**config.mk**
```make
export PLATFORM = ihp-sg13g2
export DESIGN_NAME = memory_stage
export DESIGN_NICKNAME = d
export VERILOG_FILES = /design/src/rtl/memory_stage_pkg.sv /design/src/rtl/memory_stage_mem_align.sv /design/src/rtl/memory_stage_reg.sv /design/src/rtl/memory_stage.sv
export SDC_FILE = /design/constraint.sdc
export NUM_CORES = 1
export LEC_CHECK = 0
export BUFFER_PORTS_ARGS = -buffer_cell sg13g2_buf_4
export CAP_MARGIN = 20
export CORE_MARGIN = 20
export CORE_UTILIZATION = 40
export DETAILED_ROUTE_END_ITERATION = 16
export PLACE_DENSITY = 0.65
export SYNTH_ARGS = -nofsm -noshare
export SYNTH_HDL_FRONTEND = slang
export SYNTH_SLANG_ARGS = --single-unit
```
**constraint.sdc**
```tcl
create_clock -name clk -period 1.9 [get_ports clk]
set_clock_uncertainty 0.15 [all_clocks]
set_input_delay 0.19 -clock clk [delete_from_list [all_inputs] [get_ports clk]]
set_output_delay 0.19 -clock clk [all_outputs]
set_load 0.005 [all_outputs]
```
**src/rtl/memory_stage_pkg.sv**
```systemverilog
// Shared definitions for the memory stage: bundle bit positions, size and
// writeback-select codes, FSM state encoding.
package memory_stage_pkg;

  localparam int unsigned XLEN     = 32;
  localparam int unsigned BUNDLE_W = 7;
  localparam int unsigned DEST_W   = 5;

  localparam int unsigned B_MEM_READ  = 6;
  localparam int unsigned B_MEM_WRITE = 5;
  localparam int unsigned B_SIZE_HI   = 4;
  localparam int unsigned B_SIZE_LO   = 3;
  localparam int unsigned B_UNSIGNED  = 2;
  localparam int unsigned B_WB_HI     = 1;
  localparam int unsigned B_WB_LO     = 0;

  localparam logic [1:0] SZ_BYTE = 2'b00;
  localparam logic [1:0] SZ_HALF = 2'b01;
  localparam logic [1:0] SZ_WORD = 2'b10;

  localparam logic [1:0] WB_ALU  = 2'b00;
  localparam logic [1:0] WB_MEM  = 2'b01;
  localparam logic [1:0] WB_PC   = 2'b10;
  localparam logic [1:0] WB_NONE = 2'b11;

  typedef enum logic {
    S_IDLE = 1'b0,
    S_WAIT = 1'b1
  } state_t;

endpackage

```
**src/rtl/memory_stage_mem_align.sv**
```systemverilog
// Byte-lane steering for the data port: store replication and byte enables,
// misalignment detection, and load lane extraction with sign/zero extension.
module memory_stage_mem_align
  import memory_stage_pkg::*;
(
  input  logic [1:0]      size,
  input  logic [1:0]      addr_lo,
  input  logic            is_write,
  input  logic            load_unsigned,
  input  logic [XLEN-1:0] store_data,
  input  logic [XLEN-1:0] rdata,
  output logic [3:0]      be_c,
  output logic [XLEN-1:0] wdata_c,
  output logic            misalign_c,
  output logic [XLEN-1:0] load_data_c
);

  logic [7:0]  byte_lane;
  logic [15:0] half_lane;

  always_comb begin
    be_c        = 4'hF;
    wdata_c     = store_data;
    misalign_c  = 1'b0;
    load_data_c = rdata;
    byte_lane   = rdata[{addr_lo, 3'b000} +: 8];
    half_lane   = addr_lo[1] ? rdata[31:16] : rdata[15:0];

    case (size)
      SZ_BYTE: begin
        wdata_c     = {4{store_data[7:0]}};
        be_c        = 4'b0001 << addr_lo;
        load_data_c = load_unsigned ? {24'b0, byte_lane} : {{24{byte_lane[7]}}, byte_lane};
      end
      SZ_HALF: begin
        wdata_c     = {2{store_data[15:0]}};
        be_c        = 4'b0011 << addr_lo;
        misalign_c  = addr_lo[0];
        load_data_c = load_unsigned ? {16'b0, half_lane} : {{16{half_lane[15]}}, half_lane};
      end
      SZ_WORD: misalign_c = (addr_lo != 2'b00);
      default: misalign_c = 1'b1;
    endcase

    // Reads always fetch the full word; lane selection happens on the way back.
    if (!is_write) be_c = 4'hF;
  end

endmodule

```
**src/rtl/memory_stage_reg.sv**
```systemverilog
// Generic enabled pipeline register with synchronous active-high clear.
module memory_stage_reg #(
  parameter int unsigned W = 32
) (
  input  logic         clk,
  input  logic         reset,
  input  logic         en,
  input  logic [W-1:0] d,
  output logic [W-1:0] q
);

  always_ff @(posedge clk) begin
    if (reset)   q <= '0;
    else if (en) q <= d;
  end

endmodule

```
**src/rtl/memory_stage.sv**
```systemverilog
// Memory pipeline stage: registers execute results, runs req/ack data accesses
// and produces registered writeback. Define MEM_TIMEOUT_EN for the ack timeout.
module memory_stage
  import memory_stage_pkg::*;
#(
  parameter int unsigned TIMEOUT = 64
) (
  input  logic                clk,
  input  logic                reset,
  input  logic [BUNDLE_W-1:0] bundle_in,
  input  logic [XLEN-1:0]     alu_in,
  input  logic [XLEN-1:0]     store_in,
  input  logic [XLEN-1:0]     pc_seq_in,
  input  logic [DEST_W-1:0]   dest_in,
  input  logic                valid_in,
  output logic                stall_out,
  output logic                mem_req_out,
  output logic                mem_we_out,
  output logic [XLEN-1:0]     mem_addr_out,
  output logic [XLEN-1:0]     mem_wdata_out,
  output logic [3:0]          mem_be_out,
  input  logic                mem_ack_in,
  input  logic [XLEN-1:0]     mem_rdata_in,
  output logic                wb_en_out,
  output logic [DEST_W-1:0]   wb_dest_out,
  output logic [XLEN-1:0]     wb_data_out,
  output logic                valid_out,
  output logic                misalign_out,
  output logic                bus_err_out
);

  localparam int unsigned PIPE_W = 1 + BUNDLE_W + 3 * XLEN + DEST_W;

  logic                r_valid;
  logic [BUNDLE_W-1:0] r_bundle;
  logic [XLEN-1:0]     r_alu, r_store, r_pc;
  logic [DEST_W-1:0]   r_dest;
  logic                load_en;

  state_t              state;
  logic                mem_op_c, misalign_c, align_mis_c, timeout_c, done_c;
  logic [XLEN-1:0]     load_data_c, wb_data_c;
  logic [1:0]          wb_sel;

  assign load_en = ~stall_out;

  memory_stage_reg #(.W(PIPE_W)) u_pipe (
    .clk   (clk),
    .reset (reset),
    .en    (load_en),
    .d     ({valid_in, bundle_in, alu_in, store_in, pc_seq_in, dest_in}),
    .q     ({r_valid, r_bundle, r_alu, r_store, r_pc, r_dest})
  );

  memory_stage_mem_align u_mem_align (
    .size          (r_bundle[B_SIZE_HI:B_SIZE_LO]),
    .addr_lo       (r_alu[1:0]),
    .is_write      (r_bundle[B_MEM_WRITE]),
    .load_unsigned (r_bundle[B_UNSIGNED]),
    .store_data    (r_store),
    .rdata         (mem_rdata_in),
    .be_c          (mem_be_out),
    .wdata_c       (mem_wdata_out),
    .misalign_c    (align_mis_c),
    .load_data_c   (load_data_c)
  );

  assign wb_sel       = r_bundle[B_WB_HI:B_WB_LO];
  assign mem_op_c     = r_valid & (r_bundle[B_MEM_READ] | r_bundle[B_MEM_WRITE]);
  assign misalign_c   = mem_op_c & align_mis_c;
  assign mem_we_out   = r_bundle[B_MEM_WRITE];
  assign mem_addr_out = {r_alu[XLEN-1:2], 2'b00};

`ifdef MEM_TIMEOUT_EN
  localparam int unsigned CNT_W = (TIMEOUT > 2) ? $clog2(TIMEOUT) : 1;
  logic [CNT_W-1:0] wait_cnt;

  // Ack in the final wait cycle still wins over the timeout.
  assign timeout_c = (state == S_WAIT) && (wait_cnt == CNT_W'(TIMEOUT - 1)) && !mem_ack_in;

  always_ff @(posedge clk) begin
    if (reset || state == S_IDLE) wait_cnt <= '0;
    else                          wait_cnt <= wait_cnt + CNT_W'(1);
  end
`else
  logic unused_timeout;
  assign unused_timeout = ^TIMEOUT;
  assign timeout_c      = 1'b0;
`endif

  // Request and stall are combinational so a zero-wait ack costs no cycle.
  assign mem_req_out = !reset && ((state == S_WAIT) ? !timeout_c : (mem_op_c && !align_mis_c));
  assign stall_out   = mem_req_out & ~mem_ack_in;
  assign done_c      = !reset && r_valid &&
                       (!mem_op_c || misalign_c || (mem_req_out && mem_ack_in) || timeout_c);

  always_comb begin
    wb_data_c = '0;
    case (wb_sel)
      WB_ALU:  wb_data_c = r_alu;
      WB_MEM:  wb_data_c = load_data_c;
      WB_PC:   wb_data_c = r_pc;
      default: wb_data_c = '0;
    endcase
  end

  always_ff @(posedge clk) begin
    if (reset) begin
      state        <= S_IDLE;
      valid_out    <= 1'b0;
      wb_en_out    <= 1'b0;
      wb_dest_out  <= '0;
      wb_data_out  <= '0;
      misalign_out <= 1'b0;
      bus_err_out  <= 1'b0;
    end else begin
      case (state)
        S_IDLE:  if (mem_req_out && !mem_ack_in) state <= S_WAIT;
        S_WAIT:  if (mem_ack_in || timeout_c)    state <= S_IDLE;
        default: state <= S_IDLE;
      endcase
      valid_out    <= done_c;
      wb_en_out    <= done_c && (wb_sel != WB_NONE) && !misalign_c && !timeout_c;
      misalign_out <= done_c && misalign_c;
      bus_err_out  <= done_c && timeout_c;
      if (done_c) begin
        wb_dest_out <= r_dest;
        wb_data_out <= wb_data_c;
      end
    end
  end

endmodule

```
**ihp-sg13g2_excerpts/config.mk**
```make
# Excerpt of ihp-sg13g2/config.mk
# The design's config.mk overrides what is set with ?=.
export DONT_USE_CELLS += \
sg13g2_lgcp_1 \
sg13g2_sighold \
sg13g2_slgcp_1 \
sg13g2_dfrbp_2
export MIN_ROUTING_LAYER    ?= Metal2
export MAX_ROUTING_LAYER    ?= Metal5
```
**ihp-sg13g2_excerpts/tech.lef**
```lef
# Excerpt of ihp-sg13g2/lef/sg13g2_tech.lef
LAYER Metal2
  TYPE ROUTING ;
  DIRECTION VERTICAL ;
  PITCH 0.48 ;
  WIDTH 0.20 ;
END Metal2
LAYER Metal3
  TYPE ROUTING ;
  DIRECTION HORIZONTAL ;
  PITCH 0.42 ;
  WIDTH 0.20 ;
END Metal3
LAYER Metal4
  TYPE ROUTING ;
  DIRECTION VERTICAL ;
  PITCH 0.48 ;
  WIDTH 0.20 ;
END Metal4
LAYER Metal5
  TYPE ROUTING ;
  DIRECTION HORIZONTAL ;
  PITCH 0.42 ;
  WIDTH 0.20 ;
END Metal5
# Excerpt of ihp-sg13g2/lef/sg13g2_stdcell.lef
SITE CoreSite
  CLASS CORE ;
  SIZE 0.48 BY 3.78 ;
END CoreSite
```
**ihp-sg13g2_excerpts/setRC.tcl**
```tcl
# Excerpt of ihp-sg13g2/setRC.tcl
# kohm/um and pF/um, for estimates until the routed wires are extracted.
set_layer_rc -layer Metal2 -resistance 2.53519E-03 -capacitance 1.69121E-04
set_layer_rc -layer Metal3 -resistance 1.54329E-03 -capacitance 1.82832E-04
set_layer_rc -layer Metal4 -resistance 6.31424E-04 -capacitance 1.66454E-04
set_layer_rc -layer Metal5 -resistance 6.84051E-04 -capacitance 8.57431E-05
set_wire_rc -signal -resistance 2.07259E-03 -capacitance 1.73072E-04
set_wire_rc -clock -resistance 2.48603E-03 -capacitance 1.44812E-04
```
**ihp-sg13g2_excerpts/cells.lib**
```liberty
/* Parts of the Liberty data used for synthesis and timing (excerpt, values as in the source). It
   holds, for a selection of cell families, the type with the most instances after synthesis of run
   1. Some cells of the worst setup path after synthesis of run 1 are included. Some of that path's
   arcs have their delay table, in full. Where several tables fit an arc's edges, the slowest sets
   its delay; tables that set no delay on this path are left out. Other cells, attributes and tables
   are omitted. */
/* ihp-sg13g2/lib/sg13g2_stdcell_typ_1p20V_25C.lib */
library (sg13g2_stdcell_typ_1p20V_25C) {
  delay_model : table_lookup;
  capacitive_load_unit (1,pf);
  leakage_power_unit : "1pW";
  time_unit : "1ns";
  voltage_unit : "1V";
  nom_temperature : 25;
  nom_voltage : 1.2;
  operating_conditions (sg13g2_stdcell_typ_1p20V_25C) {
    process : 1;
    temperature : 25;
    voltage : 1.2;
  }
  lu_table_template (TIMING_DELAY_7x7ds1) {
    variable_1 : input_net_transition;
    variable_2 : total_output_net_capacitance;
  }
  cell (sg13g2_a21o_1) {
    area : 12.7008;
    pin (X) {
      direction : "output";
      function : "((A1*A2)+B1)";
      timing () {
        related_pin : "A2";
        timing_sense : positive_unate;
        timing_type : combinational;
        when : "!B1";
        cell_fall (TIMING_DELAY_7x7ds1) {
          index_1 ("0.0186, 0.0966, 0.174, 0.3294, 0.6408, 1.263, 2.5074");
          index_2 ("0.001, 0.0234, 0.039, 0.0648, 0.108, 0.18, 0.3");
          values ( \
            "0.100553, 0.165033, 0.201213, 0.259171, 0.355489, 0.515701, 0.782203", \
            "0.131804, 0.196942, 0.23306, 0.291116, 0.387456, 0.548023, 0.814058", \
            "0.153553, 0.220067, 0.256482, 0.31468, 0.411171, 0.57123, 0.837844", \
            "0.18601, 0.25557, 0.292401, 0.350942, 0.447564, 0.607951, 0.87445", \
            "0.229472, 0.306266, 0.343796, 0.40263, 0.499519, 0.660145, 0.926723", \
            "0.282862, 0.371853, 0.412092, 0.472445, 0.56862, 0.728643, 0.996356", \
            "0.351107, 0.459021, 0.503041, 0.567354, 0.664991, 0.826321, 1.09324" \
          );
        }
      }
    }
    pin (A1) {
      direction : "input";
      capacitance : 0.00271758;
      rise_capacitance : 0.00270998;
      fall_capacitance : 0.00272519;
    }
    pin (A2) {
      direction : "input";
      capacitance : 0.00280734;
      rise_capacitance : 0.00285139;
      fall_capacitance : 0.00276328;
    }
    pin (B1) {
      direction : "input";
      capacitance : 0.00263163;
      rise_capacitance : 0.00269596;
      fall_capacitance : 0.00256731;
    }
  }
  cell (sg13g2_buf_1) {
    area : 7.2576;
    cell_leakage_power : 110.317;
    pin (X) {
      direction : "output";
      function : "A";
    }
    pin (A) {
      direction : "input";
      capacitance : 0.00226339;
      rise_capacitance : 0.00229273;
      fall_capacitance : 0.00223405;
    }
  }
  cell (sg13g2_buf_4) {
    area : 14.5152;
    pin (X) {
      direction : "output";
      function : "A";
      timing () {
        related_pin : "A";
        timing_sense : positive_unate;
        timing_type : combinational;
        cell_fall (TIMING_DELAY_7x7ds1) {
          index_1 ("0.0186, 0.0966, 0.174, 0.3294, 0.6408, 1.263, 2.5074");
          index_2 ("0.001, 0.0936, 0.156, 0.2592, 0.432, 0.72, 1.2");
          values ( \
            "0.0624446, 0.126646, 0.162059, 0.219971, 0.3164, 0.47678, 0.744084", \
            "0.0998451, 0.165055, 0.200625, 0.258456, 0.354944, 0.515315, 0.782426", \
            "0.124525, 0.191821, 0.227359, 0.285247, 0.381483, 0.541902, 0.809068", \
            "0.159644, 0.231784, 0.267445, 0.325087, 0.421314, 0.581694, 0.848629", \
            "0.206049, 0.287523, 0.324136, 0.381138, 0.476863, 0.636349, 0.903047", \
            "0.260422, 0.356317, 0.393672, 0.451581, 0.546171, 0.704788, 0.970741", \
            "0.316414, 0.433542, 0.476436, 0.536923, 0.632485, 0.792146, 1.05667" \
          );
        }
      }
    }
    pin (A) {
      direction : "input";
      capacitance : 0.00370215;
      rise_capacitance : 0.0038592;
      fall_capacitance : 0.00354511;
    }
  }
  cell (sg13g2_dfrbpq_1) {
    area : 48.9888;
    cell_leakage_power : 510.516;
    pin (Q) {
      direction : "output";
      function : "IQ";
    }
    pin (CLK) {
      direction : "input";
      capacitance : 0.00276968;
      rise_capacitance : 0.00296935;
      fall_capacitance : 0.00253673;
    }
    pin (D) {
      direction : "input";
      capacitance : 0.00141962;
      rise_capacitance : 0.00140953;
      fall_capacitance : 0.00142972;
    }
    pin (RESET_B) {
      direction : "input";
      capacitance : 0.00508666;
      rise_capacitance : 0.00509659;
      fall_capacitance : 0.00507838;
    }
    ff (IQ,IQN) {
      clear : "RESET_B'";
      clocked_on : "CLK";
      next_state : "D";
    }
  }
  cell (sg13g2_nand2_1) {
    area : 7.2576;
    cell_leakage_power : 81.2456;
    pin (Y) {
      direction : "output";
      function : "!(A*B)";
    }
    pin (A) {
      direction : "input";
      capacitance : 0.00288593;
      rise_capacitance : 0.00292764;
      fall_capacitance : 0.00284422;
    }
    pin (B) {
      direction : "input";
      capacitance : 0.00297812;
      rise_capacitance : 0.00309603;
      fall_capacitance : 0.0028602;
    }
  }
  cell (sg13g2_o21ai_1) {
    area : 9.072;
    cell_leakage_power : 126.64;
    pin (Y) {
      direction : "output";
      function : "!((A1+A2)*B1)";
    }
    pin (A1) {
      direction : "input";
      capacitance : 0.00337155;
      rise_capacitance : 0.00346418;
      fall_capacitance : 0.00327892;
    }
    pin (A2) {
      direction : "input";
      capacitance : 0.0033406;
      rise_capacitance : 0.00352754;
      fall_capacitance : 0.00315366;
    }
    pin (B1) {
      direction : "input";
      capacitance : 0.00320963;
      rise_capacitance : 0.00329962;
      fall_capacitance : 0.00311964;
    }
  }
}
```
* Use of the excerpt's cells after synthesis of run 1
** Instances and area
- o21ai_1 :: number 154, area of all instances 1397.1 um^2
- dfrbpq_1 :: number 150, area of all instances 7348.3 um^2
- nand2_1 :: number 131, area of all instances 950.7 um^2
- buf_1 :: number 75, area of all instances 544.3 um^2
- buf_4 :: number 16, area of all instances 232.2 um^2
- a21o_1 :: number 3, area of all instances 38.1 um^2
- other types (26) :: number 422, area of all instances 4682.6 um^2
- total :: number 951, area of all instances 15193.4 um^2

* Worst setup path after synthesis of run 1, arc by arc
Ideal clock, no wire load.
** Launch
- Path type :: register to register
- Clock arrival at the launching flip-flop :: 0.0000 ns
** Arcs
- dfrbpq_1 :: pins CLK to Q, edge in and out rise to fall, slew at the input 0.0000 ns, load 0.0168 pF, arc delay 0.1839 ns
- buf_16 :: pins A to X, edge in and out fall to fall, slew at the input 0.0597 ns, load 0.0312 pF, arc delay 0.0880 ns
- or3_1 :: pins A to X, edge in and out fall to fall, slew at the input 0.0232 ns, load 0.0056 pF, arc delay 0.1500 ns
- a21o_1 :: pins A2 to X, edge in and out fall to fall, slew at the input 0.0422 ns, load 0.0036 pF, arc delay 0.1174 ns
- buf_4 :: pins A to X, edge in and out fall to fall, slew at the input 0.0298 ns, load 0.0152 pF, arc delay 0.0777 ns
- o21ai_1 :: pins A2 to Y, edge in and out fall to rise, slew at the input 0.0271 ns, load 0.0087 pF, arc delay 0.1162 ns
- buf_8 :: pins A to X, edge in and out rise to rise, slew at the input 0.1220 ns, load 0.0674 pF, arc delay 0.1284 ns
- buf_16 :: pins A to X, edge in and out rise to rise, slew at the input 0.0502 ns, load 0.0453 pF, arc delay 0.0801 ns
- mux2_1 :: pins S to X, edge in and out rise to fall, slew at the input 0.0266 ns, load 0.0026 pF, arc delay 0.1468 ns
- nor2b_2 :: pins B_N to Y, edge in and out fall to fall, slew at the input 0.0345 ns, load 0.0014 pF, arc delay 0.0781 ns
** End of the path
- Arrival time :: 1.1666 ns
- Data required time :: 1.6277 ns
- Setup slack :: 0.4610 ns

==> results of run 1 <==
power breakdown:
group / switching (mW) / internal, mW / total, mW
Clock: 1.11 / 2.51 / 3.62
Combinational: 0.457 / 0.685 / 1.14
Sequential: 0.0900 / 4.49 / 4.58
logic make-up after synthesis:
kind of cell / Yosys count / synth area share (%)
compound gates: 241 / 15.8
buf+inv: 156 / 9.66
other cells: 2 / 0.0955
mux: 53 / 6.35
flops: 150 / 48.4
simple gates: 349 / 19.7
synth_stat cells (3+ instances only):
| library cell | number | share of area [%] |
|---|---|---|
| nor2b_1 | 22 | 1.3 |
| nand4_1 | 7 | 0.50 |
| nand3b_1 | 13 | 1.1 |
| buf_2 | 21 | 1.3 |
| nor3_1 | 10 | 0.60 |
| nand2_1 | 131 | 6.3 |
| a221oi_1 | 32 | 3.1 |
| o21ai_1 | 154 | 9.2 |
| buf_8 | 10 | 1.6 |
| nand2b_1 | 112 | 6.7 |
| a21oi_1 | 41 | 2.4 |
| and2_1 | 24 | 1.4 |
| nand3_1 | 12 | 0.72 |
| buf_1 | 75 | 3.6 |
| dfrbpq_1 | 150 | 48 |
| mux2_1 | 51 | 6.1 |
| inv_1 | 32 | 1.1 |
| a21o_1 | 3 | 0.25 |
| nor2_1 | 4 | 0.19 |
| buf_4 | 16 | 1.5 |
| a22oi_1 | 9 | 0.64 |
| or2_1 | 7 | 0.42 |
timing repair:
action | in CTS | in global routing
hold buffers | 134 | 2
endpoints found under the setup margin | 1 | 2
pin swaps | 1 | 0
resized for setup | 1 | 6
setup buffers | 1 | 0
hold endpoints to repair | 131 | 2
layer usage:
metal / vias to the layer above / share of wire, % / global-route usage [%]
Metal1: 4354 / - / -
Metal2: 3582 / 54 / 24.5
Metal3: 151 / 43 / 14.7
Metal4: 2 / 2.7 / 0
Metal5: - / 0.015 / 0
area by class of cell:
class | instances | area, sq um
clock inverter | 10 | 54.4
sequential | 150 | 7350
clock buffer | 49 | 1500
fill | 1825 | 13200
inverter | 32 | 174
tie | 153 | 1110
multi-input combinational | 643 | 6370
timing repair buffer | 522 | 6940
critical path, delay by kind of cell, from the launching register on:
kind,cells,cell delay [ns]
compound gates,2,0.26
simple gates,1,0.17
flops,1,0.22
buf+inv,4,0.44
registers in the layout, summed over array words and instances, names as in the netlist:
signal / flops
misalign_out: 1
state: 1
u_pipe.q: 109
valid_out: 1
wb_data_out: 32
wb_dest_out: 5
wb_en_out: 1
placed cells by master, fill, tap and decap left out, drive strengths merged, types with 32 or more instances in the layout:
cell type      n
dfrbpq       150
dlygate4sd3  136
o21ai        154
tiehi        150
nand2b       112
mux2          53
inv           42
a221oi        32
a21oi         43
nand2        132
buf          435
final timing paths:
path	slack (ns)	startpoint	depth (start not counted)	endpoint
worst min register to register	0.13	u_pipe.q[6]	2	u_pipe.q[6]
worst max-delay path	0.10	u_pipe.q[70]	7	stall_out
worst min-delay path	0.03	mem_rdata_in[6]	4	wb_data_out[6]
worst max register to register	0.12	u_pipe.q[70]	8	wb_data_out[1]
metrics by stage:
step	util, %	worst slack, ns	area (sq um)
global placement	53.6	0.291	19700
floorplan	-	0.461	16300
global route	64.0	0.0128	23500
detailed placement	53.6	0.144	19700
finish	64.0	0.100	23500
CTS	63.9	0.0573	23500
==> results.md, run 1 <==
* Synthesized area at roughly 15,000 sq um
* Global-route wire length before repair at 59,600 um
* Die area at ~55,000 sq um
* Relative slew margins at 86.6%
* FMAX at 556 MHz
* Die X at 235 um
* Via count at slightly above 8,000
* Via/cell ratio at 5.19
* Layout area overhead at 54.7%
* Final worst path period need at ~1.8 ns
* Placement Rows at 50
* Initial antenna violation count at 0
* Iter 0 DRT Violations at 413
* WHS at approximately 0.028 ns
* Setup CP Type: reg2out
* Final period utilization at 94.7%
* Core Region at between 30,000 and 40,000 sq um
* Slowest-stage cell, CP: dfrbpq_1
* Clock-pin slew on the worst setup and hold paths at 0.03 ns
* CTS H-Tree Depth at 5
* Yosys warns at 1
* Share of cells above drive strength 1 at 21.2%
* Detailed Routing Iterations Pass 1 at 4
* Cts bufs inserted at 49
* Max-fanout violation count at 1
* Crit start category: register
* Critical path arrival at 1.46 ns
* Endpoint type of the worst setup path: output port
* Maximum VDD drop at between 0.01 and 0.015 V
* IO Port Bufs at 252
* CTS tree: done
* Slew Limit Fails at 0
* Tapcells at 0
* Wirelength, routed at about 40,000 um
* Die Y at 235 um
* Vias in the first global route at roughly 8,400
* Total GRT Usage at under 10%
* Clock root buffer: buf_8
* N_diodes at 0
* Pwr Density at between 300 and 400 nW/um^2
* Worst-skew pair later-pin latency at ~0.39 ns
* NumNets Final at 1,695
* WL per Instance at 25.7 um
* Worst endpoint required time at between 1.5 and 2 ns
* # DRC at 0
* Total Power at around 9.3 mW
* Setup_tns at 0 ns
* Status: finished with violations
* CP max stage delay at roughly 0.22 ns
* DP HPWL at 31,500 um
* Leakage at ~1000 nW
* Cell Chain, Critical Path: or3_1 -> a21o_2 -> a21oi_2 -> buf_8 -> buf_2 -> buf_1 -> buf_4
* Number of nets still failing antenna checks after routing at 0
* Clock Path Buffers at 3
* CTS sink count at 150
* Final GP Congestion at between 0.5 and 0.6
* Seq/Total Area, Yosys at about half
* Top-level port count at between 200 and 300
* Slew @ Worst Pin at roughly 0.34 ns
* Length of routed wiring on Metal2 at about 22,000 um
* Avg Inst Size Synth at 16.0 sq um
* CP Max Fanout at 8
* DR WL Metal4 at between 1000 and 1500 um
* Main synth FF type: dfrbpq_1
* Final hold violation count at 0
* Synth unique cells at 32
* Initial Utilization at about two fifths
* Flip-flop and latch count after synthesis at 150
* RSZ-0062 raised after global routing: no
* Max Cap Violations at 0
* Inst Count DP at around 1,400
* Final non-filler cell total at 1,559
* Grt ovf at 0
* DR WL Metal3 at between 15,000 and 20,000 um
* Largest net degree at the start of global routing at 17
* Failing checks: max-fanout violations
* Endpoints failing setup at 0
* Tightest Hold Check Type: in2reg
* Synth Instances at between 900 and 1,000
Power figures use the tool's default switching activity.
==> inputs of run 2 (changes only) <==
--- a/config.mk
+++ b/config.mk
@@ -10,7 +10,8 @@
 export CORE_MARGIN = 20
 export CORE_UTILIZATION = 40
 export DETAILED_ROUTE_END_ITERATION = 16
-export PLACE_DENSITY = 0.65
+export PLACE_DENSITY_LB_ADDON = 0.15
+export REMOVE_ABC_BUFFERS = 1
 export SYNTH_ARGS = -nofsm -noshare
 export SYNTH_HDL_FRONTEND = slang
 export SYNTH_SLANG_ARGS = --single-unit
==> run 2 against run 1 <==
The run still ends with max-fanout violations unresolved. Routed wire length up 1.5%. Setup slack better by 0.022 ns. Die area unchanged. Via count down 0.73%. Clock power about the same. Cell area up 0.38%. Worst hold slack worse by 0.0075 ns. Highest routed layer is now Metal4.
==> results.md, run 2 (synthesis gave the netlist of run 1 again) <==
* Critical path arrival at about 1.9 ns
* Share of cells above drive strength 1 at approximately 22%
* Worst endpoint required time at between 1.5 and 2 ns
* WHS Path Cells at 4
* Crit start category: register
* Final GP Congestion at approximately 0.55
* Setup CP Type: reg2reg
* Die area at around 55,000 sq um
* Clock root buffer: buf_8
* WL per Instance at around 26 um
* CTS tree: done
* Initial antenna violation count at 0
* FMAX at around 560 MHz
* Die X at 235 um
* CTS sink count at 150
* CP Max Fanout at 7
* Commonest non-fill, non-tap cell in the layout: buf_4
* Tightest Hold Check Type: in2reg
* Clock-pin slew on the worst setup and hold paths at around 0.030 ns
* Clock Path Buffers at 3
* Via count at 8,030
* Detailed Routing Iterations Pass 1 at 4
* Wirelength, routed at between 40,000 and 50,000 um
* Global-route wire length before repair at 61,000 um
* # DRC at 0
* Endpoints failing setup at 0
* CTS H-Tree Depth at 5
* NumNets Final at 1,694
* Layout area overhead at 55.3%
* Biggest register: u_pipe.q
* Number of nets still failing antenna checks after routing at 0
* Top flop regs: u_pipe.q x109, wb_data_out x32, wb_dest_out x5
* R2R cell count at 9
* Sequential cell area at about 7300 sq um
* Final period utilization at approximately 94%
* Length of routed wiring on Metal2 at around 23,000 um
* Placed Area at 19,800 sq um
* WHS at 0.0207 ns
* RSZ-0062 raised after global routing: no
* Total GRT Usage at under 10%
* Cts bufs inserted at a little under 50
* Vias in the first global route at 8,477
* Final worst path period need at around 1.8 ns
* Top-level port count at around 260
* Tapcells at 0
* DR WL Metal4 at 998 um
* Grt ovf at 0
* Core Region at approximately 37,000 sq um
* Number of filler cells placed in the layout at 1,885
* Pwr Density at roughly 400 nW/um^2
* Status: finished with violations
* Leakage at between 1000 and 1500 nW
* Design Area, Final at 23,600 sq um
* IO Port Bufs at between 200 and 300
* Initial Utilization at 41.4%
* Failing checks: max-fanout violations
* Maximum VDD drop at ~0.0098 V
* Largest register FFs at ~110
* Worst-skew pair later-pin latency at about 0.37 ns
* Largest net degree at the start of global routing at 17
* Final Util at 64.2%
* Slew Limit Fails at 0
* Placement Rows at 50
* Final hold violation count at 0
* Iter 0 DRT Violations at between 300 and 400
* Max Cap Violations at 0
* DP HPWL at 31,200 um
* Relative slew margins at around 87%
* Die Y at around 230 um
* Via/cell ratio at roughly 5
* N_diodes at 0
* DR WL Metal3 at about 17,000 um
* Area of the multi-input gates at around 6400 sq um
* Most frequent cells in the layout: buf_4, o21ai_1, dfrbpq_1, tiehi, dlygate4sd3_1
* Max-fanout violation count at 1
* Slew @ Worst Pin at approximately 0.33 ns
* Endpoint type of the worst setup path: register
[run 2: final cells by class]
type / count / share of cell area (%)
tie cells: 153 / 4.71
clock inverters: 10 / 0.231
multi-input cells: 643 / 27.0
repair buffers: 521 / 29.8
inverters: 32 / 0.738
flip-flops and latches: 150 / 31.1
clock buffers: 49 / 6.37
[run 2: metal layers]
| metal | global-route usage, % | part of all wire (%) |
|---|---|---|
| Metal2 | 25.3 | 55 |
| Metal3 | 14.7 | 42 |
| Metal4 | 0.0875 | 2.5 |
| Metal5 | 0 | 0 |
[run 2: critical path, cell delays in order, from the launching register on]
cell	delay (ns)
dfrbpq_1	0.18
buf_1	0.10
buf_1	0.15
buf_2	0.14
buf_1	0.14
inv_1	0.10
o21ai_1	0.10
dlygate4sd3_1	0.39
o21ai_1	0.06
a221oi_1	0.12
[run 2: path summary, 6_finish.rpt]
path                     from              end  slack, ns
max             u_pipe.q[105]   wb_data_out[1]       0.12
min          mem_rdata_in[23]  wb_data_out[23]       0.02
max reg2reg     u_pipe.q[105]   wb_data_out[1]       0.12
min reg2reg      u_pipe.q[59]     u_pipe.q[59]       0.13
[run 2: report_power, final]
part | internal [mW] | total [mW] | switching (mW)
clock | 2.51 | 3.64 | 1.13
combinational | 0.692 | 1.16 | 0.467
sequential | 4.49 | 4.58 | 0.0857
[run 2: what timing repair did]
item	CTS	global route
hold buffers	133	0
gates resized for setup	1	6
setup endpoints to repair	6	4
setup buffers	1	0
pin swaps	1	0
hold endpoints to repair	128	0
[run 2: stage by stage]
step | power [mW] | setup TNS [ns] | std cells | setup slack, ns
2_1_floorplan | 5.01 | -260.91 | 978 | -1.90
3_3_place_gp | 5.57 | 0 | 1365 | 0.293
3_5_place_dp | 5.59 | 0 | 1365 | 0.283
4_1_cts | 9.41 | 0 | 1558 | 0.0210
5_1_grt | 9.70 | 0 | 1558 | 0.00405
6_report | 9.37 | 0 | 1558 | 0.123
==> inputs of run 3 (changes only) <==
--- a/config.mk
+++ b/config.mk
@@ -8,7 +8,7 @@
 export BUFFER_PORTS_ARGS = -buffer_cell sg13g2_buf_4
 export CAP_MARGIN = 20
 export CORE_MARGIN = 20
-export CORE_UTILIZATION = 40
+export CORE_UTILIZATION = 45
 export DETAILED_ROUTE_END_ITERATION = 16
 export PLACE_DENSITY_LB_ADDON = 0.15
 export REMOVE_ABC_BUFFERS = 1
==> run 3 against run 2 <==
The flow still finishes with violations (max-fanout violations). Cell area decreased by 0.98%. Die area decreased by 9.3%. Cell count decreased by 0.45%. Sequential share of layout area increased by 0.32 points. First-iteration DRC count decreased by 11%. Via count increased by 2.4%. Clock power about the same. Power decreased by 0.22%.
==> results.md, run 3 (synthesis gave the netlist of run 1 again) <==
* Worst endpoint required time at ~1.6 ns
* DR WL Metal3 at between 15,000 and 20,000 um
* Tapcells at 0
* Clock root buffer: buf_8
* Share of cells above drive strength 1 at 21.2%
* Placed Area at ~20,000 sq um
* Die area at ~50,000 sq um
* Commonest non-fill, non-tap cell in the layout: buf_4
* Status: finished with violations
* Setup CP Type: reg2out
* Grt ovf at 0
* Endpoints failing setup at 0
* Cts bufs inserted at 49
* Biggest register: u_pipe.q
* Failing checks: max-fanout violations
* Final Util at 71.7%
* Reg2reg setup slack at around 0.20 ns
* Via/cell ratio at approximately 5.3
* Relative slew margins at about nine tenths
* Final period utilization at between 90% and 100%
* Critical path arrival at about 1.5 ns
* Slew Limit Fails at 0
* RSZ-0062 raised after global routing: no
* Top Layer Used: Metal5
* Pwr Density at 400 nW/um^2
* Final hold violation count at 0
* Largest net degree at the start of global routing at 17
* Core Region at around 33,000 sq um
* Setup_tns at 0 ns
* Top-level port count at around 260
* Initial antenna violation count at 0
* CP Max Fanout at 8
* CTS H-Tree Depth at 5
* Max-fanout violation count at 1
* Placement Rows at 47
* Iter 0 DRT Violations at 344
* Length of routed wiring on Metal2 at 22,100 um
* Initial Utilization at 46.6%
* WL per Instance at about 26 um
* Endpoint type of the worst setup path: output port
* DR WL Metal4 at about 1000 um
* Worst-skew pair later-pin latency at 0.37 ns
* Number of nets still failing antenna checks after routing at 0
* Wirelength, routed at approximately 40,000 um
* Layout area overhead at 53.8%
* NumNets Final at 1,687
* FMAX at roughly 560 MHz
* Tightest Hold Check Type: in2reg
* Max Cap Violations at 0
* Slew @ Worst Pin at 0.290 ns
* Largest register FFs at 109
* Detailed Routing Iterations Pass 1 at 5
* Final worst path period need at 1.80 ns
* Design Area, Final at ~23,000 sq um
* DP HPWL at approximately 30,000 um
* CTS sink count at 150
* Clock-pin slew on the worst setup and hold paths at ~0.030 ns
* Die Y at roughly 220 um
* Number of filler cells placed in the layout at between 1,000 and 1,500
* Maximum VDD drop at around 0.031 V
* Total GRT Usage at a little over a tenth
* Die X at 224 um
* Via count at a little over 8,000
* Leakage at a little under 800 nW
* Vias in the first global route at 8,324
* Final GP Congestion at ~0.57
* Global-route wire length before repair at 60,100 um
* Top flop regs: u_pipe.q x109, wb_data_out x32, wb_dest_out x5
* N_diodes at 0
* Most frequent cells in the layout: buf_4, o21ai_1, tiehi
* # DRC at 0
* Clock Path Buffers at 3
* IO Port Bufs at 252
* CTS tree: done
* Crit start category: register
==> run 3: cell types whose count changed in the layout (fill, tap and decap cells not counted), moves of 3 or more <==
cell	before	now
buf_4	255	252
buf_1	98	115
buf_2	26	15
buf_8	42	36
dlygate4sd3_1	133	129
==> run 3: critical path, cell delays in order (launching register included) <==
cell	delay, ns
dfrbpq_1	0.18
buf_1	0.14
buf_1	0.18
buf_1	0.15
nor2b_1	0.16
o21ai_1	0.08
a21o_1	0.12
buf_4	0.08
==> run 3: area by class of cell <==
cell class                 count  area [sq um]  share of cell area, %
sequential                   150          7350                   31.5
timing repair buffer         514          6810                   29.1
multi-input combinational    643          6360                   27.2
clock buffer                  49          1500                   6.44
tie                          153          1110                   4.75
inverter                      32           176                  0.753
clock inverter                10          54.4                  0.233
==> run 3: metrics by stage <==
step           std cells  hold WS, ns  worst slack [ns]  power (mW)
5_1_grt             1551       0.0142           0.00611        9.65
4_1_cts             1549      0.00579           0.00251        9.37
3_3_place_gp        1362        0.121             0.271        5.55
6_report            1551       0.0237             0.104        9.35
2_1_floorplan        978       0.0904             -1.90        5.01
3_5_place_dp        1362        0.126             0.209        5.56
==> run 3: routing by layer <==
metal / GRT usage, % / vias up
Metal2: 27.4 / 3694
Metal3: 15.8 / 186
Metal1: - / 4337
Metal5: 0 / -
Metal4: 0.0348 / 2
==> run 3: final timing paths <==
check             depth (start not counted)        startpoint              end
setup / recovery                          7     u_pipe.q[105]    mem_be_out[2]
hold / removal                            4  mem_rdata_in[27]  wb_data_out[27]
setup reg to reg                          8      u_pipe.q[70]   wb_data_out[2]
hold reg to reg                           2      u_pipe.q[59]     u_pipe.q[59]
==> run 3: where the power goes <==
group | total (mW) | internal (mW) | switching (mW)
combinational | 1.14 | 0.677 | 0.462
clock | 3.64 | 2.51 | 1.12
sequential | 4.58 | 4.49 | 0.0859
==> run 3: repair_timing <==
action	in CTS	in global routing
hold buffers	128	1
endpoints found under the setup margin	12	12
resized for setup	4	5
hold endpoints to repair	127	1
pin swaps	0	1
setup buffers	0	1
